==> config.mk <==
export PLATFORM = ihp-sg13g2
export DESIGN_NAME = pxie_cmd_decoder
export DESIGN_NICKNAME = d
export VERILOG_FILES = /design/src/rtl/pxie_rx_pkg.sv /design/src/rtl/pxie_pulse_stretch.sv /design/src/rtl/pxie_cmd_decoder.sv
export SDC_FILE = /design/constraint.sdc
export NUM_CORES = 1
export LEC_CHECK = 0
export BUFFER_PORTS_ARGS = -buffer_cell sg13g2_buf_2
export CORE_ASPECT_RATIO = 0.6
export CORE_MARGIN = 18
export CORE_UTILIZATION = 48
export CTS_CLUSTER_DIAMETER = 150
export DETAILED_ROUTE_END_ITERATION = 10
export GPL_TIMING_DRIVEN = 1
export PLACE_DENSITY = 0.7
export SYNTH_ARGS = -nofsm -noshare
export SYNTH_HDL_FRONTEND = slang
export SYNTH_SLANG_ARGS = --single-unit
==> constraint.sdc <==
create_clock -name I_PXIE_CLK -period 4 [get_ports I_PXIE_CLK]
set_clock_uncertainty 0.1 [all_clocks]
set_input_delay 0.8 -clock I_PXIE_CLK [delete_from_list [all_inputs] [get_ports I_PXIE_CLK]]
set_output_delay 0.8 -clock I_PXIE_CLK [all_outputs]
set_load 0.005 [all_outputs]
==> src/rtl/pxie_rx_pkg.sv <==
// pxie_rx_pkg: header tags, sub-field codes, opcodes and FSM state type shared by the PXIe command decoder
package pxie_rx_pkg;
  localparam logic [15:0] TAG_CMD   = 16'hEB9C;
  localparam logic [15:0] TAG_BASE  = 16'hEB00;
  localparam logic [15:0] TAG_C2H   = 16'hEBF0;
  localparam logic [15:0] SUB_CMD   = 16'h0000;
  localparam logic [15:0] SUB_TNUM  = 16'h0003;
  localparam logic [15:0] SUB_TSTEP = 16'h0004;
  localparam logic [15:0] OP_RST    = 16'h0001;
  localparam logic [15:0] OP_TRIG   = 16'h0002;
  localparam logic [15:0] OP_BURST  = 16'h1000;
  localparam logic [15:0] OP_C2H    = 16'h1010;
  localparam logic [15:0] OP_RUN    = 16'h1100;
  typedef enum logic {ST_HEAD, ST_WRITE} state_t;
endpackage

==> src/rtl/pxie_pulse_stretch.sv <==
// pxie_pulse_stretch: restartable PULSE_LEN-cycle pulse; ports clk_i, rst_ni (sync active-low), start_i, pulse_o (registered)
module pxie_pulse_stretch #(
  parameter int PULSE_LEN = 50
) (
  input  logic clk_i,
  input  logic rst_ni,
  input  logic start_i,
  output logic pulse_o
);
  localparam int CW = $clog2(PULSE_LEN + 1);
  logic [CW-1:0] cnt_q;
  always_ff @(posedge clk_i) begin
    if (!rst_ni) begin
      cnt_q   <= '0;
      pulse_o <= 1'b0;
    end else if (start_i) begin
      cnt_q   <= CW'(PULSE_LEN - 1);
      pulse_o <= 1'b1;
    end else begin
      pulse_o <= cnt_q != '0;
      cnt_q   <= cnt_q != '0 ? cnt_q - CW'(1) : cnt_q;
    end
  end
endmodule

==> src/rtl/pxie_cmd_decoder.sv <==
// pxie_cmd_decoder: PXIe host-command decoder (PXIE_RX_TIMEOUT_EN adds burst timeout); in: I_PXIE_CLK, I_Rst_n, I_PXIE_DATA/_VLD; out: pulses, trig cfg, RAM write ports, C2H cfg, O_busy, O_err
module pxie_cmd_decoder
  import pxie_rx_pkg::*;
#(
  parameter int DATA_W      = 128,
  parameter int NUM_CH      = 4,
  parameter int ADDR_W      = 32,
  parameter int ADDR_STEP   = 2,
  parameter int PULSE_LEN   = 50,
  parameter int TIMEOUT_CYC = 1024
) (
  input  logic              I_PXIE_CLK,
  input  logic              I_Rst_n,
  input  logic [DATA_W-1:0] I_PXIE_DATA,
  input  logic              I_PXIE_DATA_VLD,
  output logic              O_Rst,
  output logic              O_Trig,
  output logic              O_run,
  output logic [31:0]       O_Trig_Num,
  output logic [31:0]       O_Trig_Step,
  output logic [NUM_CH-1:0] O_wr_en,
  output logic [ADDR_W-1:0] O_wr_addr,
  output logic [DATA_W-1:0] O_wr_data,
  output logic [15:0]       O_c2h_addr,
  output logic [15:0]       O_c2h_len,
  output logic              O_c2h_en,
  output logic              O_busy,
  output logic              O_err
);
  state_t            state_q;
  logic [ADDR_W-1:0] base_q [NUM_CH];
  logic [15:0]       len_q  [NUM_CH];
  logic [3:0]        ch_q;
  logic [15:0]       rem_q;
  logic [ADDR_W-1:0] addr_q;
  logic [15:0]       tag, sub, op;
  logic              head, is_cmd, rst_cmd, trig_cmd, run_cmd, c2h_cmd, burst_cmd;
  logic              tnum_cmd, tstep_cmd, c2h_cfg, base_cmd, bad_ch, burst_go, tmo_hit;
  logic [3:0]        cidx;
  logic [ADDR_W-1:0] sel_base;
  logic [15:0]       sel_len;
  always_comb begin
    tag       = I_PXIE_DATA[63:48];
    sub       = I_PXIE_DATA[47:32];
    op        = I_PXIE_DATA[15:0];
    head      = I_PXIE_DATA_VLD && state_q == ST_HEAD;
    is_cmd    = head && tag == TAG_CMD && sub == SUB_CMD;
    rst_cmd   = is_cmd && op == OP_RST;
    trig_cmd  = is_cmd && op == OP_TRIG;
    run_cmd   = is_cmd && op == OP_RUN;
    c2h_cmd   = is_cmd && op == OP_C2H;
    burst_cmd = is_cmd && op[15:4] == OP_BURST[15:4];
    tnum_cmd  = head && tag == TAG_CMD && sub == SUB_TNUM;
    tstep_cmd = head && tag == TAG_CMD && sub == SUB_TSTEP;
    c2h_cfg   = head && tag == TAG_C2H;
    base_cmd  = head && tag[15:4] == TAG_BASE[15:4];
    cidx      = base_cmd ? tag[3:0] : op[3:0];
    bad_ch    = (burst_cmd || base_cmd) && int'(cidx) >= NUM_CH;
    sel_base  = '0;
    sel_len   = '0;
    for (int i = 0; i < NUM_CH; i++) begin
      sel_base = cidx == 4'(i) ? base_q[i] : sel_base;
      sel_len  = cidx == 4'(i) ? len_q[i]  : sel_len;
    end
    burst_go  = burst_cmd && !bad_ch && sel_len != '0;
  end
`ifdef PXIE_RX_TIMEOUT_EN
  localparam int TW = $clog2(TIMEOUT_CYC + 1);
  logic [TW-1:0] tmo_q;
  assign tmo_hit = state_q == ST_WRITE && !I_PXIE_DATA_VLD && tmo_q == TW'(TIMEOUT_CYC - 1);
  always_ff @(posedge I_PXIE_CLK) begin
    if (!I_Rst_n || state_q != ST_WRITE || I_PXIE_DATA_VLD || tmo_hit) tmo_q <= '0;
    else tmo_q <= tmo_q + TW'(1);
  end
`else
  assign tmo_hit = 1'b0;
`endif
  assign O_busy = state_q == ST_WRITE;
  always_ff @(posedge I_PXIE_CLK) begin
    if (!I_Rst_n) begin
      state_q     <= ST_HEAD;
      ch_q        <= '0;
      rem_q       <= '0;
      addr_q      <= '0;
      for (int i = 0; i < NUM_CH; i++) begin
        base_q[i] <= '0;
        len_q[i]  <= '0;
      end
      O_Trig_Num  <= '0;
      O_Trig_Step <= '0;
      O_wr_en     <= '0;
      O_wr_addr   <= '0;
      O_wr_data   <= '0;
      O_c2h_addr  <= '0;
      O_c2h_len   <= '0;
      O_c2h_en    <= 1'b0;
      O_err       <= 1'b0;
    end else begin
      O_wr_en  <= '0;
      O_c2h_en <= c2h_cmd;
      O_err    <= rst_cmd ? 1'b0 : (O_err | bad_ch | tmo_hit);
      if (tnum_cmd) O_Trig_Num <= I_PXIE_DATA[31:0];
      if (tstep_cmd) O_Trig_Step <= I_PXIE_DATA[31:0];
      if (c2h_cfg) begin
        O_c2h_addr <= I_PXIE_DATA[15:0];
        O_c2h_len  <= I_PXIE_DATA[31:16];
      end
      for (int i = 0; i < NUM_CH; i++) begin
        if (base_cmd && !bad_ch && cidx == 4'(i)) begin
          base_q[i] <= ADDR_W'(I_PXIE_DATA[31:0]);
          len_q[i]  <= I_PXIE_DATA[47:32];
        end
      end
      if (state_q == ST_HEAD) begin
        if (burst_go) begin
          state_q <= ST_WRITE;
          ch_q    <= cidx;
          rem_q   <= sel_len;
          addr_q  <= sel_base;
        end
      end else if (I_PXIE_DATA_VLD) begin
        for (int i = 0; i < NUM_CH; i++) O_wr_en[i] <= ch_q == 4'(i);
        O_wr_addr <= addr_q;
        O_wr_data <= I_PXIE_DATA;
        addr_q    <= addr_q + ADDR_W'(ADDR_STEP);
        rem_q     <= rem_q - 16'd1;
        if (rem_q == 16'd1) state_q <= ST_HEAD;
      end else if (tmo_hit) begin
        state_q <= ST_HEAD;
      end
    end
  end
  pxie_pulse_stretch #(.PULSE_LEN(PULSE_LEN)) u_rst (
    .clk_i(I_PXIE_CLK), .rst_ni(I_Rst_n), .start_i(rst_cmd), .pulse_o(O_Rst)
  );
  pxie_pulse_stretch #(.PULSE_LEN(PULSE_LEN)) u_trig (
    .clk_i(I_PXIE_CLK), .rst_ni(I_Rst_n), .start_i(trig_cmd), .pulse_o(O_Trig)
  );
  pxie_pulse_stretch #(.PULSE_LEN(PULSE_LEN)) u_run (
    .clk_i(I_PXIE_CLK), .rst_ni(I_Rst_n), .start_i(run_cmd), .pulse_o(O_run)
  );
endmodule

==> impl_metrics.yaml, run 1 <==
worst_setup_path:
  worstPathRequired_ns: 4.07
  max_stage_delay_ns: 0.49
  crit_type: "input pin to flip-flop"
  end_kind: "flip-flop"
  cp-start-kind: "input pin"
  worstPathArrival_ns: 3.49
  cp_slowest_cell: "nor2_1"
  crit_chain: "buf_2 > and2_1 > and4_1 > a21oi_2 > nor2_1 > a221oi_1 > nor4_2 > nand4_1 > o21ai_1 > buf_1 > buf_1 > or2_1 > a221oi_1"
  crit_fanout: 8
hold_path:
  holdCritPathClass: "flip-flop to flip-flop"
grt:
  grtUsageTotal: 0.122
  antenna_found_initial: 0
  grt_max_degree: 17
  grt_pass1_wl_um: 174000
  overflow: 0
  grt_pass1_vias: 23800
status:
  violations: "fanout limit"
  outcome: "finished with violations"
finish:
  stdcell_area_mm2: 0.0587
  nets: 4086
  n_antenna_cell: 0
  register_area_mm2: 0.0259
  multiInputGateArea_mm2: 0.0180
  area_growth_pct: 24.4
  n_fill_cell: 5243
  drive_gt1_frac: 0.133
  stdcell_count: 3967
timing:
  min_period_ns: 3.41
  slew_headroom: 0.754
  drv_fanout: 1
  finalSetupViolCount: 0
  worst_pin_slew_ns: 0.616
  finalCritPeriodShare: 0.854
  fmax_ghz: 0.293
  final_hold_viol_count: 0
  worst_slack_ns: 0.586
  rsz0062_at_grt: "false"
  slew_viol_final: 0
  setup_tns_ns: 0
routing:
  routed_wl_um: 119000
  wl_metal2_um: 53100
  avgRoutedWirePerCell_um: 30.0
  wl_metal3_um: 62200
  vias: 22700
  first_pass_iters: 5
  final_antenna_net_count: 0
  routed.top_layer: "Metal5"
  drcViolationCount: 0
  routed-wl-metal4_um: 3010
  drt_iter0_markers: 1343
  via_per_inst: 5.72
logic_synthesis:
  netlist.top_cell.by_area: "dfrbpq_1"
  yosys_register_bits: 528
  syn-cell-area_mm2: 0.0472
  synthCells: 2925
  synth_seq_area_share: 0.548
  ys.flop_type: "dfrbpq_1"
  synth_cell_types: 38
  synth.top_cell.area_share: 0.548
  syn_area_per_cell_um2: 16.1
  synth_area_leaders: "dfrbpq_1, nand2_1, a21oi_1, o21ai_1, buf_1"
  yosysWarnings: 1
place:
  place_area_mm2: 0.0543
  dp_hpwl_um: 94500
  post-place-ws_ns: 0.381
  gp_congestion: 0.570
  port_buffers: 396
  placedCellCount: 3870
clock_network:
  cts_tree: "done"
  clockBufferDepth: 3
  cts_resized: 0
  clock_latency_ns: 0.33
  clkTransAtPathRegs_ns: 0.02
  htree_levels: 4
  cts_buffers: 83
  clock-sinks: 528
  root_buffer: "buf_16"
  cts_setup_buffers: 0
  cts_hold_buffers: 0
power_and_ir_drop:
  leakage_uw: 2.74
  vdd_drop_max_mv: 12.1
  total_power_uw: 12900
  powerDensity_mw_per_mm2: 221
floorplanning:
  die_h_um: 279
  rows: 64
  nWellTaps: 0
  coreArea_mm2: 0.0978
  top_level_ports: 397
  start_util: 0.483
  dieArea_mm2: 0.123
  die_x_um: 441
run:
  maxCapViolCount: 0
-- metal layers --
layer	GRT usage	vias to the layer above
Metal5	0.00126	-
Metal4	0.00118	37
Metal3	0.235	452
Metal2	0.251	10500
Metal1	-	11700
-- power breakdown --
part	internal (µW)	switching, µW	total (µW)
Clock	3520	1710	5230
Combinational	149	320	469
Sequential	7230	20.1	7250
-- critical path: cells and delay by family --
kind,cells,cell delay [ns]
AND/OR/NAND/NOR,6,1.47
AO/OA/AOI/OAI,4,0.74
buffers and inverters,3,0.48
-- cell usage after synthesis, types with 7 or more instances --
| cell | count |
|---|---|
| buf_2 | 29 |
| mux2_1 | 30 |
| nor2b_1 | 47 |
| nor2_1 | 110 |
| nor3_1 | 33 |
| nand2b_1 | 61 |
| nand2_1 | 694 |
| buf_8 | 13 |
| nor4_1 | 13 |
| dfrbpq_1 | 528 |
| nand3_1 | 126 |
| buf_1 | 244 |
| inv_1 | 97 |
| and4_1 | 20 |
| nor4_2 | 7 |
| mux4_1 | 14 |
| a21o_1 | 22 |
| or2_1 | 19 |
| o21ai_1 | 307 |
| nand4_1 | 31 |
| a221oi_1 | 35 |
| and2_1 | 58 |
| buf_4 | 14 |
| a22oi_1 | 20 |
| a21oi_1 | 317 |
-- flip-flops by register name, indices dropped and copies added, names as in the netlist, 4 cells and up --
name and count:
O_Trig_Num 32, O_Trig_Step 32, O_c2h_addr 16, O_c2h_len 16
O_wr_addr 32, O_wr_data 128, O_wr_en 4, addr_q 32
base_q 128, ch_q 4, len_q 64, rem_q 16
u_rst.cnt_q 6, u_run.cnt_q 6, u_trig.cnt_q 6
-- final timing paths --
| check | from | endpoint | slack (ns) | depth (start not counted) |
|---|---|---|---|---|
| setup / recovery | I_PXIE_DATA[57] | addr_q[3]$_SDFFE_PN0P_ | 0.59 | 13 |
| hold reg to reg | ch_q[1]$_SDFFE_PN0P_ | O_wr_en[0]$_SDFF_PN0_ | 0.17 | 1 |
| hold / removal | ch_q[1]$_SDFFE_PN0P_ | O_wr_en[0]$_SDFF_PN0_ | 0.17 | 1 |
| setup reg to reg | O_busy$_SDFF_PN0_ | base_q[1][6]$_SDFFCE_PN0P_ | 0.90 | 12 |
-- cells in the final DEF (no fill, tap or decap) --
master and count:
nand2b_1 61, and3_2 1, nand3_1 126, or4_1 2, tiehi 528, nor4_2 7, buf_1 311, o21ai_1 307
a22oi_1 20, nand4_1 31, nor2b_1 47, a21oi_2 3, nand3b_1 2, or3_1 5, and3_1 5, nor3_1 33
nor3_2 2, buf_16 97, dfrbpq_1 528, buf_8 2, nand2_1 694, xnor2_1 2, and2_1 58, a221oi_1 35
or2_1 19, xor2_1 2, mux2_1 30, buf_4 3, mux4_1 14, a21oi_1 317, nor2b_2 3, nor2_1 110
and4_1 20, a21o_1 22, inv_1 97, nor2_2 3, buf_2 407, nor4_1 13
-- cell type report --
class | count | area share
timing repair buffer | 723 | 0.103
multi-input combinational | 1994 | 0.307
sequential | 528 | 0.441
tie | 528 | 0.0653
clock buffer | 97 | 0.0750
inverter | 97 | 0.00900
-- logic make-up (layout without fill, tap and decap cells) --
group	after synthesis	in the layout	synth area share
and+or+nand+nor	1242	1242	0.216
AOI/OAI and AO/OA	704	704	0.142
DFF	528	528	0.548
buffers and inverters	402	917	0.0699
muxes	44	44	0.0228
xor gates and xnor gates	4	4	0.00123
other	1	528	0.000154
-- stage by stage --
stage / util / hold WS [ns]
detailed placement: 0.555 / 0.165
finish: 0.600 / 0.173
CTS: 0.600 / 0.172
global placement: 0.555 / 0.157
global route: 0.600 / 0.188
floorplan: - / 0.144
No activity file was read; power rests on OpenSTA's default activity.
==> run 2: changes to the inputs <==
Settings changed: SYNTH_HIERARCHICAL from default to 1.
==> run 2 against run 1 <==
Effect of this change:
- the flow still finishes with violations (fanout limit)
- utilization rose by 0.85 points
- first-iteration DRC count decreased by 9.7%
- global-route usage rose by 0.059 points
- sequential power down 1%
- worst setup slack better by 0.012 ns
==> impl_metrics.yaml, run 2 <==
worst_setup_path:
  cp-start-kind: "input pin"
  worstPathArrival_ns: 3.51
  crit_fanout: 8
  end_kind: "flip-flop"
  crit_top_cell: "buf_1"
  reg2reg_setup_slack_ns: 1.00
  worstPathRequired_ns: 4.11
  cp_slowest_cell: "nand3_1"
  crit_type: "input pin to flip-flop"
  max_stage_delay_ns: 0.36
  crit_chain: "buf_2 > nor2b_1 > nand3_1 > nor2_1 > buf_1 > buf_1 > a221oi_1 > o21ai_1 > nor2_1 > and4_2 > a21oi_1 > buf_1 > a21oi_1 > a21o_1"
status:
  violations: "fanout limit"
  outcome: "finished with violations"
logic_synthesis:
  ys.flop_type: "dfrbpq_1"
  syn_area_per_cell_um2: 16.3
  synthCells: 2874
  synth_area_leaders: "dfrbpq_1, nand2_1, a21oi_1, o21ai_1, nand3_1"
  yosys_register_bits: 528
  synth.top_cell.area_share: 0.552
  synth.most_common_cell: "dfrbpq_1"
  synth_seq_area_share: 0.552
  yosys-top-cells-count: "dfrbpq_1, nand2_1, a21oi_1"
  synth_cell_types: 38
  netlist.top_cell.by_area: "dfrbpq_1"
  yosysWarnings: 6
  syn-cell-area_mm2: 0.0469
clock_network:
  clock_latency_ns: 0.33
  htree_levels: 4
  cts_tree: "done"
  cts_setup_buffers: 0
  clock-sinks: 528
  clkTransAtPathRegs_ns: 0.03
  clockBufferDepth: 3
  root_buffer: "buf_16"
  cts_buffers: 83
  cts_resized: 0
  cts_hold_buffers: 0
timing:
  slew_headroom: 0.796
  rsz0062_at_grt: "false"
  worst_pin_slew_ns: 0.513
  fmax_ghz: 0.294
  setup_tns_ns: 0
  hold_slack_ns: 0.178
  min_period_ns: 3.40
  finalSetupViolCount: 0
  finalCritPeriodShare: 0.850
  worst_slack_ns: 0.598
  final_hold_viol_count: 0
  drv_fanout: 1
  slew_viol_final: 0
power_and_ir_drop:
  powerDensity_mw_per_mm2: 217
  vdd_drop_max_mv: 13.8
  leakage_uw: 2.67
place:
  gp_congestion: 0.576
  post-place-ws_ns: 0.312
  port_buffers: 396
  place_area_mm2: 0.0540
  dp_hpwl_um: 95000
hold_path:
  holdCritPathClass: "flip-flop to flip-flop"
finish:
  n_fill_cell: 5058
  post-route-util: 0.609
  n_antenna_cell: 0
  stdcell_area_mm2: 0.0584
  area_growth_pct: 24.6
  nets: 4020
  largestRegisters: "O_wr_data: 128 flops, base_q: 128 flops, len_q: 64 flops"
  drive_gt1_frac: 0.134
  final_cell_mix: "dfrbpq_1, tiehi, nand2_1"
grt:
  grt_pass1_vias: 23800
  grt_pass1_wl_um: 175000
  overflow: 0
  grtUsageTotal: 0.123
  antenna_found_initial: 0
  grt_max_degree: 17
floorplanning:
  rows: 63
  die_x_um: 440
  nWellTaps: 0
  top_level_ports: 397
  start_util: 0.488
  coreArea_mm2: 0.0960
  dieArea_mm2: 0.122
  die_h_um: 278
routing:
  drcViolationCount: 0
  vias: 22900
  final_antenna_net_count: 0
  drt_iter0_markers: 1213
  avgRoutedWirePerCell_um: 30.4
  routed_wl_um: 119000
  via_per_inst: 5.87
  first_pass_iters: 5
run:
  maxCapViolCount: 0
-- run 2: worst paths after layout --
check                            end                  from  cells after the start
min             ch_q[2]$_SDFFE_PN0P_  ch_q[2]$_SDFFE_PN0P_                      1
max          addr_q[30]$_SDFFE_PN0P_       I_PXIE_DATA_VLD                     14
max reg2reg  addr_q[30]$_SDFFE_PN0P_     O_busy$_SDFF_PN0_                     13
min reg2reg     ch_q[2]$_SDFFE_PN0P_  ch_q[2]$_SDFFE_PN0P_                      1
-- run 2: cell families (layout without fill, tap and decap cells) --
family	count (synthesis)	after routing	share of synthesized area
AOI/OAI and AO/OA	779	779	0.158
xor gates and xnor gates	4	4	0.00124
buffers and inverters	396	899	0.0663
DFF	528	528	0.552
muxes	68	68	0.0272
other	4	528	0.000619
and+or+nand+nor	1095	1095	0.195
-- run 2: through the flow --
stage	instances	total power (µW)
2_1_floorplan	3398	7400
3_3_place_gp	3804	7520
3_5_place_dp	3804	7520
4_1_cts	3901	12700
5_1_grt	3901	12900
6_report	3901	12700
-- run 2: worst max-delay path: cells and delay by family --
family	cells	cell delay, ns
AND/OR/NAND/NOR	5	1.18
AO/OA/AOI/OAI	5	0.83
buffers and inverters	4	0.71
-- run 2: layout make-up --
type / instances / area, µm² / area share
multi-input cells: 1946 / 17900 / 0.306
clock buffers: 97 / 4400 / 0.0753
flip-flops and latches: 528 / 25900 / 0.443
tie cells: 528 / 3830 / 0.0656
repair buffers: 723 / 6020 / 0.103
inverters: 79 / 430 / 0.00736
-- run 2: power by group --
part / switching (µW) / total, µW / internal, µW
clock: 1700 / 5220 / 3520
sequential: 0.00462 / 7150 / 7150
combinational: 243 / 321 / 78.3
-- run 2: metal layers --
metal   up-vias  GRT usage  routed length, µm
Metal5        -    0.00261               1110
Metal4       61   0.000590               2830
Metal3      518      0.242              63900
Metal2    10500      0.244              50700
Metal1    11800          -                  -
